===== src/rtl/pipe_hazard_unit.sv =====
// Pipeline hazard unit: tracks in-flight destination registers after decode,
// selects forwarding sources, raises load-use / interlock stalls and freezes
// fetch after taken control transfers (branch freeze, one-cycle jump flush).
//
// Handshake: this block has no valid/ready pair; an instruction in decode
// "issues" in a cycle when DecValid=1, StallD=0 and FlushD=0, and it is then
// captured into tracked stage 1 on the next rising edge.
module pipe_hazard_unit #(
  parameter int REG_AW     = 5,
  parameter int DEPTH      = 3,
  parameter int BR_PENALTY = 3,
  parameter int FWD_EN     = 1
) (
  input  logic              Clk,
  input  logic              Rst,
  input  logic              DecValid,
  input  logic [REG_AW-1:0] DecRs,
  input  logic [REG_AW-1:0] DecRt,
  input  logic              DecUsesRs,
  input  logic              DecUsesRt,
  input  logic              DecWrEn,
  input  logic [REG_AW-1:0] DecWrAddr,
  input  logic              DecIsLoad,
  input  logic              DecIsBranch,
  input  logic              DecIsJump,
  output logic              StallF,
  output logic              StallD,
  output logic              BubbleE,
  output logic              FlushD,
  output logic [2:0]        FwdA,
  output logic [2:0]        FwdB,
  output logic [15:0]       StallCount,
  output logic [1:0]        DbgState,
  output logic [REG_AW+1:0] DbgWb
);

  typedef enum logic [1:0] {
    IDLE   = 2'd0,
    FREEZE = 2'd1,
    JUMP   = 2'd2
  } br_state_t;

  br_state_t         state, state_nxt;
  logic [3:0]        frz_cnt, frz_cnt_nxt;

  logic [DEPTH:1]    sb_valid;
  logic [DEPTH:1]    sb_load;
  logic [REG_AW-1:0] sb_addr [1:DEPTH];

  logic [DEPTH-1:1]  hit_a, hit_b;
  logic              hazard;
  logic              data_stall;
  logic              issue;

  // Source matches against forwardable stages; r0 and unused sources never match
  always_comb begin
    hit_a = '0;
    hit_b = '0;
    for (int k = 1; k <= DEPTH-1; k++) begin
      hit_a[k] = sb_valid[k] && (sb_addr[k] == DecRs) && DecUsesRs && (DecRs != '0);
      hit_b[k] = sb_valid[k] && (sb_addr[k] == DecRt) && DecUsesRt && (DecRt != '0);
    end
  end

  // Forward selection (youngest wins) and hazard detection
  always_comb begin
    FwdA   = '0;
    FwdB   = '0;
    hazard = 1'b0;
    if (FWD_EN != 0) begin
      for (int k = DEPTH-1; k >= 1; k--) begin
        if (hit_a[k]) FwdA = 3'(k);
        if (hit_b[k]) FwdB = 3'(k);
      end
      hazard = (hit_a[1] || hit_b[1]) && sb_load[1];
    end else begin
      hazard = (|hit_a) || (|hit_b);
    end
  end

  // Pipeline control; a wrong-path decode slot (freeze/jump flush) never stalls
  always_comb begin
    data_stall = DecValid && hazard && (state == IDLE);
    StallD     = data_stall;
    BubbleE    = data_stall;
    StallF     = data_stall || (state == FREEZE);
    FlushD     = (state != IDLE);
    issue      = DecValid && !StallD && !FlushD;
    DbgState   = state;
    DbgWb      = {sb_valid[DEPTH], sb_load[DEPTH], sb_addr[DEPTH]};
  end

  // Branch/jump FSM next state
  always_comb begin
    state_nxt   = state;
    frz_cnt_nxt = frz_cnt;
    case (state)
      IDLE: begin
        if (issue && DecIsBranch && (BR_PENALTY > 0)) begin
          state_nxt   = FREEZE;
          frz_cnt_nxt = 4'(BR_PENALTY);
        end else if (issue && DecIsJump) begin
          state_nxt = JUMP;
        end
      end
      FREEZE: begin
        if (frz_cnt <= 4'd1) begin
          state_nxt   = IDLE;
          frz_cnt_nxt = 4'd0;
        end else begin
          frz_cnt_nxt = frz_cnt - 4'd1;
        end
      end
      JUMP:    state_nxt = IDLE;
      default: state_nxt = IDLE;
    endcase
  end

  // FSM state register
  always_ff @(posedge Clk or negedge Rst) begin
    if (!Rst) begin
      state   <= IDLE;
      frz_cnt <= 4'd0;
    end else begin
      state   <= state_nxt;
      frz_cnt <= frz_cnt_nxt;
    end
  end

  // Scoreboard shift register; advances every cycle, bubble when nothing issues
  always_ff @(posedge Clk or negedge Rst) begin
    if (!Rst) begin
      sb_valid <= '0;
      sb_load  <= '0;
      for (int k = 1; k <= DEPTH; k++) sb_addr[k] <= '0;
    end else begin
      sb_valid[1] <= issue && DecWrEn && (DecWrAddr != '0);
      sb_load[1]  <= issue && DecIsLoad;
      sb_addr[1]  <= DecWrAddr;
      for (int k = 2; k <= DEPTH; k++) begin
        sb_valid[k] <= sb_valid[k-1];
        sb_load[k]  <= sb_load[k-1];
        sb_addr[k]  <= sb_addr[k-1];
      end
    end
  end

  // Saturating count of decode-stall cycles
  always_ff @(posedge Clk or negedge Rst) begin
    if (!Rst) begin
      StallCount <= 16'd0;
    end else if (StallD && (StallCount != 16'hFFFF)) begin
      StallCount <= StallCount + 16'd1;
    end
  end

endmodule

===== config.mk =====
export PLATFORM = asap7
export DESIGN_NAME = pipe_hazard_unit
export DESIGN_NICKNAME = d
export VERILOG_FILES = /design/src/rtl/pipe_hazard_unit.sv
export SDC_FILE = /design/constraint.sdc
export NUM_CORES = 1
export LEC_CHECK = 0
export BUFFER_PORTS_ARGS = -buffer_cell BUFx2_ASAP7_75t_R
export CAP_MARGIN = 20
export CORE_MARGIN = 1
export CORE_UTILIZATION = 59
export CORNER = TC
export DETAILED_ROUTE_END_ITERATION = 10
export PLACE_DENSITY = 0.87
export SKIP_CTS_REPAIR_TIMING = 1
export SLEW_MARGIN = 20
export SYNTH_ARGS = -nofsm -noshare
export SYNTH_HDL_FRONTEND = slang
export SYNTH_SLANG_ARGS = --single-unit

===== constraint.sdc =====
# times in ps, capacitances in fF
create_clock -name Clk -period 780 [get_ports Clk]
set_clock_uncertainty 20 [all_clocks]
set_input_delay 39 -clock Clk [delete_from_list [all_inputs] [get_ports Clk]]
set_output_delay 39 -clock Clk [all_outputs]
set_load 0.5 [all_outputs]

==> Flow_metrics.wiki, run 1 <==
{| class="wikitable"
! Metric !! Value
|-
| Worst hold margin || 2.78 ps
|-
| Setup Viol. Count Final || 0
|-
| Number of buffers added on ports || 56
|-
| Area added between synthesis and finish || 27.7%
|-
| Total vias in the final route || approximately 2300
|-
| Average detailed-routed wire length per instance || approximately 1.5 µm
|-
| Initial Util || 0.607
|-
| Number of antenna-violating nets in the routed design || 0
|-
| Final hold violations || 0
|-
| Buffer type at the clock tree root || BUFx2_ASAP7_75t_R
|-
| Vertical extent of the die || 9.45 µm
|-
| Routed wl M4 || 68 µm
|-
| Maximum number of pins on one net before global-route repair || 44
|-
| Net count, final || 360
|-
| Total number of clock tree sinks || 43
|-
| Via/cell ratio || 5.80
|-
| Class of the most critical setup path || flip-flop to output pin
|-
| WP data arrival || 352 ps
|-
| Clock input transition at the sequential cells of the worst setup and hold paths || 38 ps
|-
| Clock latency at the later pin of the worst-skew pair || 55 ps
|-
| Die Width || 9.45 µm
|-
| Proportion of synthesized flip-flops having asynchronous set or reset || 1.00
|-
| Buffer depth of the longest clock path || 2
|-
| Core footprint || 53.9 µm²
|-
| Count of routing violations after the opening detailed-route iteration || 45
|-
| Mean cell area of the mapped netlist || 0.150 µm²
|-
| # diodes || 0
|-
| Kind of capture point of the worst setup path || output pin
|-
| Top layer in use || M5
|-
| Main area contributors after synthesis || DFFASRHQNx1_ASAP7_75t_R 50%, XNOR2x1_ASAP7_75t_R 6.9%, INVx1_ASAP7_75t_R 6.1%
|-
| Residual overflow from global routing || 0
|-
| Most numerous cell types in the synthesized netlist || 46 x INVx1_ASAP7_75t_R, 43 x DFFASRHQNx1_ASAP7_75t_R, 13 x XNOR2x1_ASAP7_75t_R
|-
| Full die area || 89.3 µm²
|-
| Number of cells after detailed placement || about 360
|-
| Timing-limited maximum frequency || 2430 MHz
|-
| Yosys Warn Count || 1
|-
| Startpoint class of the critical path || flip-flop
|-
| Number of detailed-route iterations in the first pass || 4
|-
| Placement row count || 27
|-
| Via count of the first global-routing pass || 2117
|-
| Pre-CTS worst setup slack || 415 ps
|-
| Final core utilization || 0.775
|-
| Dominant cell by count in the synthesized netlist || INVx1_ASAP7_75t_R
|-
| Cells after Synth || roughly 220
|-
| Number of buffers created by CTS || 5
|-
| Count of cell types in the netlist || 32
|-
| Crit path required time || around 720 ps
|-
| Wire length of the first global-routing pass || 922 µm
|-
| Crit share post-route || 0.527
|-
| Static Leak || 29.1 nW
|-
| Yosys reg bits || 43
|-
| Crit Path Max Fanout || 13
|-
| Number of non-filler instances in the completed layout || 391
|-
| Number of H-tree levels || 2
|-
| Part of the Yosys area used for sequential elements || 0.498
|-
| Overall track demand over capacity in global routing || 0.0810
|-
| Cell Area, Synth || 32.7 µm²
|-
| Power density of the placed cells || approximately 3100 mW/mm²
|-
| Layout cell share with drive strength beyond 1 || 0.371
|-
| Area leader, netlist || DFFASRHQNx1_ASAP7_75t_R
|-
| Final HPWL DP || ~460 µm
|-
| Max-Cap Viols || 0
|-
| Routed M2 length || 181 µm
|-
| I/O pin total || 59
|-
| Number of pins with negative max-slew slack in the final report || 0
|-
| Post-synth top area share || 0.498
|-
| Total wire length after detailed routing || 584 µm
|-
| Residual DRC || 0
|-
| Gp weighted congestion || 0.544
|-
| Result of the run || finished, final reports clean
|-
| Slew Limit Headroom || 0.413
|-
| Setup repair after global routing missed its margin || no
|-
| Setup ws final || 369 ps
|-
| Final critical delay including setup and external delays || 411 ps
|-
| Type of the worst min-delay path || input pin to flip-flop
|-
| TritonCTS clock tree || built
|-
| Most used DFF post-synth || DFFASRHQNx1_ASAP7_75t_R
|-
| Worst supply voltage drop on vdd || 0.812 mV
|-
| Final sum of negative setup slack || 0 ps
|-
| M3 wire length || 292 µm
|-
| Measured slew at the worst slew-check pin || 188 ps
|}
-- report_power, final --
part / switching [W] / total, W / internal, W
clock network: 0.0000212 / 0.0000350 / 0.0000138
logic: 0.0000169 / 0.0000355 / 0.0000186
registers: 0.00000672 / 0.0000595 / 0.0000528
total: 0.0000449 / 0.000130 / 0.0000851
-- critical path, stage by stage (launching register included) --
cell	delay [ps]
DFFASRHQNx1_ASAP7_75t_R	82
XNOR2x1_ASAP7_75t_R	30
OR4x1_ASAP7_75t_R	39
OR4x2_ASAP7_75t_R	56
AO21x2_ASAP7_75t_R	49
NAND2x1_ASAP7_75t_R	19
BUFx2_ASAP7_75t_R	20
-- layer usage --
layer  track usage  vias up
M6               0        0
M5          0.0411        0
M4          0.0305       38
M7               0        -
M2           0.169     1210
M3           0.158      157
M1               -      862
-- metrics by stage --
stage	area (µm²)	total power, W
6_report	41.8	0.000130
5_1_grt	41.8	0.000134
4_1_cts	40.0	0.000128
3_5_place_dp	39.2	0.0000941
3_3_place_gp	39.2	0.0000933
2_1_floorplan	34.6	0.0000854
-- final timing paths --
path	startpoint	endpoint	slack [ps]	cells past startpoint
min in group asynchronous	Rst	DbgWb[1]	4	2
max in group asynchronous	Rst	sb_addr[5]	691	2
worst min register to register	sb_load[2]	sb_load[3]	20	1
worst min-delay path	DecValid	sb_load[1]	3	3
worst max register to register	sb_addr[14]	StallCount[5]	407	6
worst max-delay path	sb_addr[14]	StallF	369	6
-- final cells by class --
| class | count | area (µm²) |
|---|---|---|
| Inverter | 46 | 2.01 |
| Sequential cell | 43 | 16.3 |
| Fill cell | 292 | 12.1 |
| Tap cell | 54 | 1.57 |
| Clock inverter | 1 | 0.0875 |
| Timing Repair Buffer | 81 | 5.90 |
| Multi-Input combinational cell | 114 | 13.3 |
| Tie cell | 45 | 1.97 |
| Clock buffer | 7 | 0.642 |
-- kinds of logic (layout without fill, tap and decap cells) --
logic type,after synthesis,count (layout),share of synthesized area
AND/OR/NAND/NOR,62,62,0.185
buffers and inverters,59,135,0.0927
flip-flops,43,43,0.498
XOR/XNOR,27,27,0.138
AO/OA/AOI/OAI,25,25,0.0837
other,2,45,0.00267
-- registers in the layout, indices dropped and copies added, names as in the netlist --
signal / cells
StallCount: 16
DbgState: 2
sb_addr: 10
sb_load: 3
DbgWb: 5
sb_valid: 3
frz_cnt: 4
-- cell usage in the layout, fill, tap and decap left out --
cell type                 n
NOR2x1_ASAP7_75t_R        7
AO22x1_ASAP7_75t_R        2
AOI21x1_ASAP7_75t_R       1
OA21x2_ASAP7_75t_R        6
OR4x1_ASAP7_75t_R         6
INVx4_ASAP7_75t_R         1
DFFASRHQNx1_ASAP7_75t_R  43
XNOR2x2_ASAP7_75t_R       5
AND5x1_ASAP7_75t_R        1
AO221x1_ASAP7_75t_R       2
XNOR2x1_ASAP7_75t_R      13
BUFx2_ASAP7_75t_R        87
OR5x1_ASAP7_75t_R         4
NAND2x1_ASAP7_75t_R       8
INVx1_ASAP7_75t_R        46
OA211x2_ASAP7_75t_R       2
OR2x2_ASAP7_75t_R         4
AO21x1_ASAP7_75t_R        6
OAI21x1_ASAP7_75t_R       3
BUFx10_ASAP7_75t_R        1
XOR2x2_ASAP7_75t_R        9
TIEHIx1_ASAP7_75t_R      43
AO21x2_ASAP7_75t_R        2
NOR3x1_ASAP7_75t_R        2
OR4x2_ASAP7_75t_R         3
AND4x1_ASAP7_75t_R        5
OR3x2_ASAP7_75t_R         1
AOI22x1_ASAP7_75t_R       1
AND2x2_ASAP7_75t_R        4
AND3x1_ASAP7_75t_R        5
NAND3x1_ASAP7_75t_R       1
TIELOx1_ASAP7_75t_R       2
OR3x1_ASAP7_75t_R        11
Power figures use the tool's default switching activity.
==> run 2: changes to the inputs <==
- CORE_UTILIZATION: 59 -> 49
- PLACE_DENSITY: 0.87 -> 0.77
- clock period: 780 -> 370 ps (I/O delays scaled with it)
==> Flow_metrics.wiki, run 2 (synthesis results as in run 1) <==
{| class="wikitable"
! Metric !! Value
|-
| Overall track demand over capacity in global routing || 0.0715
|-
| Crit path required time || about 330 ps
|-
| Maximum number of pins on one net before global-route repair || 44
|-
| Total wire length after detailed routing || 591 µm
|-
| Number of detailed-route iterations in the first pass || 3
|-
| Number of H-tree levels || 2
|-
| Area added between synthesis and finish || 34.1%
|-
| Max-Cap Viols || 0
|-
| Final sum of negative setup slack || -28.9 ps
|-
| Measured slew at the worst slew-check pin || 185 ps
|-
| Number of buffers added on ports || 56
|-
| Timing-limited maximum frequency || 2630 MHz
|-
| Total vias in the final route || 2348
|-
| Total cell area at the placement stage || just under 40 µm²
|-
| Gp weighted congestion || 0.579
|-
| Worst hold margin || 0.454 ps
|-
| Commonest non-fill, non-tap cell in the layout || BUFx2_ASAP7_75t_R
|-
| Final HPWL DP || 454 µm
|-
| CP max-delay cell || DFFASRHQNx1_ASAP7_75t_R
|-
| Result of the run || finished, violations left
|-
| Number of antenna-violating nets in the routed design || 0
|-
| Residual DRC || 0
|-
| Crit Path Max Fanout || 4
|-
| Average detailed-routed wire length per instance || 1.42 µm
|-
| Buffer depth of the longest clock path || 2
|-
| Commonest non-fill, non-tap cells in the layout || 95 x BUFx2_ASAP7_75t_R, 45 x INVx1_ASAP7_75t_R, 43 x DFFASRHQNx1_ASAP7_75t_R, 43 x TIEHIx1_ASAP7_75t_R, 13 x XNOR2x1_ASAP7_75t_R
|-
| Static Leak || 32.7 nW
|-
| Startpoint class of the critical path || flip-flop
|-
| Number of buffers created by CTS || 5
|-
| Final hold violations || 0
|-
| Initial Util || 0.516
|-
| Type of the worst min-delay path || input pin to async pin
|-
| Top register by number of flip-flops || StallCount
|-
| Crit share post-route || 1.03
|-
| Cell area after layout || 43.9 µm²
|-
| Setup Viol. Count Final || 4
|-
| Vertical extent of the die || 10.2 µm
|-
| TritonCTS clock tree || built
|-
| Residual overflow from global routing || 0
|-
| Die Width || roughly 10 µm
|-
| Levels on crit path || 7
|-
| Kind of capture point of the worst setup path || output pin
|-
| Number of pins with negative max-slew slack in the final report || 0
|-
| Worst supply voltage drop on vdd || 1.62 mV
|-
| Class of the most critical setup path || flip-flop to output pin
|-
| Via count of the first global-routing pass || 2117
|-
| WP data arrival || 342 ps
|-
| Layout cell share with drive strength beyond 1 || 0.415
|-
| Stage delay of the slowest cell on the critical path || 82 ps
|-
| Family with the most delay on the worst path || simple AND/OR/NAND/NOR gates
|-
| Failing checks || setup timing
|-
| Pre-CTS worst setup slack || 19.5 ps
|-
| Slew Limit Headroom || 0.423
|-
| Power density of the placed cells || 6540 mW/mm²
|-
| Final critical delay including setup and external delays || 380 ps
|-
| Largest register FFs || 16
|-
| Placement row count || 29
|-
| I/O pin total || 59
|-
| Full die area || roughly 100 µm²
|-
| Clock latency at the later pin of the worst-skew pair || around 56 ps
|-
| Count of routing violations after the opening detailed-route iteration || 74
|-
| Buffer type at the clock tree root || BUFx2_ASAP7_75t_R
|-
| R2R cell count || 7
|-
| Setup ws final || -10.1 ps
|-
| Core footprint || 63.4 µm²
|-
| Total number of clock tree sinks || between 40 and 50
|-
| Setup repair after global routing missed its margin || yes
|-
| Via/cell ratio || 5.66
|-
| # diodes || 0
|-
| Clock input transition at the sequential cells of the worst setup and hold paths || 40 ps
|-
| CP Buf/Inv Count || 2
|-
| Ordered list of cells on the worst path || XNOR2x1, OR4x1, OR4x2, BUFx6f, AO21x2, NOR2x1, BUFx3
|-
| Wire length of the first global-routing pass || 925 µm
|-
| Net count, final || 380
|}
-- run 2: cell count changes in the layout (fill, tap and decap cells not counted), sizes merged --
cell / before / now
BUF: 88 / 108
-- run 2: through the flow --
step | power (W) | cells | utilization
2_1_floorplan | 0.000180 | 261 | -
5_1_grt | 0.000298 | 415 | 0.692
4_1_cts | 0.000277 | 374 | 0.639
3_5_place_dp | 0.000200 | 366 | 0.626
3_3_place_gp | 0.000200 | 366 | 0.626
6_report | 0.000287 | 415 | 0.692
-- run 2: worst paths after layout --
path	from	endpoint	slack, ps
max in group asynchronous	Rst	sb_addr[6]	286
hold reg to reg	sb_load[2]	sb_load[3]	24
setup / recovery	sb_addr[14]	StallD	-10
min in group Clk	DecWrAddr[2]	sb_addr[12]	6
hold / removal	Rst	DbgState[0]	0.5
setup reg to reg	sb_addr[14]	StallCount[5]	6
-- run 2: report_power, final --
group | switching (W) | leakage (nW) | internal, W
Sequential | 0.0000107 | 7.05 | 0.000111
Clock | 0.0000438 | 0.964 | 0.0000352
Combinational | 0.0000407 | 24.6 | 0.0000452
Total | 0.0000952 | 32.7 | 0.000192
-- run 2: layer usage --
layer / vias to the layer above / GRT usage / wire [µm]
M2: 1259 / 0.144 / 189
M5: 0 / 0.0395 / 42
M6: 0 / 0 / 0
M4: 45 / 0.0346 / 68
M7: - / 0 / 0
M1: 900 / - / -
M3: 144 / 0.137 / 290
-- run 2: layout make-up --
class	instances	area, µm²
Clock inverter	1	0.0729
Sequential cell	43	16.3
Timing Repair Buffer	101	7.70
Tap cell	58	1.69
Fill cell	366	19.5
Multi-Input combinational cell	114	13.4
Tie cell	45	1.97
Clock buffer	7	0.744
Inverter	46	2.03
-- run 2: worst reg2reg max path, stage by stage, from the launching register on --
cell                     delay, ps
DFFASRHQNx1_ASAP7_75t_R         82
XNOR2x1_ASAP7_75t_R             29
OR4x1_ASAP7_75t_R               39
OR4x2_ASAP7_75t_R               53
AO21x2_ASAP7_75t_R              33
BUFx6f_ASAP7_75t_R              23
OR4x2_ASAP7_75t_R               44
XNOR2x2_ASAP7_75t_R             29
==> run 3: changes to the inputs <==
- BUFFER_PORTS_ARGS: -buffer_cell BUFx2_ASAP7_75t_R -> unset
- CORE_UTILIZATION: 49 -> 56
- DONT_BUFFER_PORTS: unset -> 1
==> Flow_metrics.wiki, run 3 (synthesis results as in run 1) <==
{| class="wikitable"
! Metric !! Value
|-
| Max-Cap Viols || 0
|-
| Worst supply voltage drop on vdd || approximately 2.1 mV
|-
| Number of pins with negative max-slew slack in the final report || 0
|-
| Failing checks || hold timing
|-
| Number of H-tree levels || 2
|-
| Count of routing violations after the opening detailed-route iteration || 30
|-
| Worst hold margin || -0.272 ps
|-
| TritonCTS clock tree || built
|-
| Via/cell ratio || 6.01
|-
| Clock input transition at the sequential cells of the worst setup and hold paths || 39 ps
|-
| Via count of the first global-routing pass || between 1500 and 2000
|-
| CP max-delay cell || DFFASRHQNx1_ASAP7_75t_R
|-
| Number of detailed-route iterations in the first pass || 4
|-
| Vertical extent of the die || approximately 9.6 µm
|-
| Area added between synthesis and finish || 22.3%
|-
| Full die area || around 93 µm²
|-
| Residual DRC || 0
|-
| Buffer type at the clock tree root || BUFx2_ASAP7_75t_R
|-
| Crit Path Max Fanout || 8
|-
| I/O pin total || 59
|-
| Final hold violations || 1
|-
| Stage delay of the slowest cell on the critical path || about 82 ps
|-
| Net count, final || roughly 330
|-
| Layout cell share with drive strength beyond 1 || 0.316
|-
| Result of the run || finished, violations left
|-
| Slew Limit Headroom || 0.601
|-
| Number of antenna-violating nets in the routed design || 0
|-
| Cell repeated most along the worst path || OR4x2_ASAP7_75t_R
|-
| Total vias in the final route || between 2000 and 2500
|-
| Commonest non-fill, non-tap cell in the layout || BUFx2_ASAP7_75t_R
|-
| Power density of the placed cells || 6780 mW/mm²
|-
| Class of the most critical setup path || flip-flop to flip-flop
|-
| # diodes || 0
|-
| Setup Viol. Count Final || 0
|-
| Total power of the final layout || 0.000271 W
|-
| Residual overflow from global routing || 0
|-
| Total wire length after detailed routing || just over 600 µm
|-
| Crit path required time || 389 ps
|-
| Kind of capture point of the worst setup path || flip-flop
|-
| Gp weighted congestion || 0.566
|-
| Startpoint class of the critical path || flip-flop
|-
| Static Leak || approximately 27 nW
|-
| Total number of clock tree sinks || 43
|-
| Number of cells after detailed placement || 307
|-
| Overall track demand over capacity in global routing || 0.0749
|-
| Setup repair after global routing missed its margin || no
|-
| Crit share post-route || 0.976
|-
| Number of buffers added on ports || 0
|-
| Placement row count || 28
|-
| Final HPWL DP || 429 µm
|-
| Filler cells || 299
|-
| Measured slew at the worst slew-check pin || 128 ps
|-
| WP data arrival || 380 ps
|-
| Die Width || 9.65 µm
|-
| Buffer depth of the longest clock path || 2
|-
| Clock latency at the later pin of the worst-skew pair || 55 ps
|-
| Commonest non-fill, non-tap cells in the layout || 55 x BUFx2_ASAP7_75t_R, 46 x INVx1_ASAP7_75t_R, 43 x DFFASRHQNx1_ASAP7_75t_R, 43 x TIEHIx1_ASAP7_75t_R, 13 x XNOR2x1_ASAP7_75t_R
|-
| Number of non-filler instances in the completed layout || 366
|-
| Initial Util || 0.569
|-
| Top register by number of flip-flops || StallCount
|-
| Largest register FFs || 16
|-
| Number of buffers created by CTS || 5
|-
| Final critical delay including setup and external delays || around 360 ps
|-
| Average detailed-routed wire length per instance || 1.65 µm
|-
| Maximum number of pins on one net before global-route repair || 44
|-
| Pre-CTS worst setup slack || 14.2 ps
|-
| CP Buf/Inv Count || 0
|-
| Wire length of the first global-routing pass || 865 µm
|-
| Family with the most delay on the worst path || simple AND/OR/NAND/NOR gates
|-
| Final sum of negative setup slack || 0 ps
|-
| Core footprint || ~58 µm²
|-
| Timing-limited maximum frequency || 2770 MHz
|-
| Type of the worst min-delay path || input pin to async pin
|-
| Setup ws final || 8.93 ps
|-
| Ordered list of cells on the worst path || XNOR2x1, OR4x1, OR4x2, AO21x2, OR4x2, XNOR2x2
|}
run 3: per-stage QoR:
step                 util  hold WS (ps)  area, µm²
finish              0.695        -0.272       40.0
global route        0.695          4.09       40.0
CTS                 0.630         -87.8       36.3
detailed placement  0.617         -21.6       35.5
global placement    0.617         -21.6       35.5
floorplan               -         -22.7       34.6
run 3: final cells by class:
| type | count | area, µm² | share of cell area |
|---|---|---|---|
| clock buffer | 8 | 0.787 | 0.0197 |
| tap | 56 | 1.63 | 0.0408 |
| inverter | 46 | 2.01 | 0.0503 |
| timing repair buffer | 54 | 4.01 | 0.100 |
| tie | 45 | 1.97 | 0.0492 |
| multi-input combinational | 114 | 13.3 | 0.333 |
| sequential | 43 | 16.3 | 0.407 |
run 3: power breakdown:
group	leakage (nW)	internal, W	switching, W
clock network	0.887	0.0000345	0.0000427
logic	18.6	0.0000358	0.0000331
registers	7.05	0.000111	0.0000140
run 3: worst paths after layout:
check,startpoint,to,slack [ps],cells past startpoint
min reg2reg,sb_load[2],sb_load[3],21,1
max in group asynchronous,Rst,StallCount[7],231,5
max reg2reg,sb_addr[14],StallCount[5],9,6
max,sb_addr[14],StallCount[5],9,6
min in group Clk,DecWrAddr[2],sb_addr[12],7,5
min,Rst,sb_addr[9],-0.3,4
run 3: worst reg2reg max path, stage by stage, from the launching register on:
cell and delay, ps:
DFFASRHQNx1_ASAP7_75t_R 82, XNOR2x1_ASAP7_75t_R 30, OR4x1_ASAP7_75t_R 38, OR4x2_ASAP7_75t_R 57, AO21x2_ASAP7_75t_R 41, OR4x2_ASAP7_75t_R 48
XNOR2x2_ASAP7_75t_R 30
run 3: routing by layer:
metal	global-route usage	wire length (µm)	vias to the layer above
M1	-	-	805
M2	0.156	201	1180
M3	0.146	290	168
M4	0.0372	67	46
M5	0.0303	45	0
M6	0	0	0
M7	0	0	-
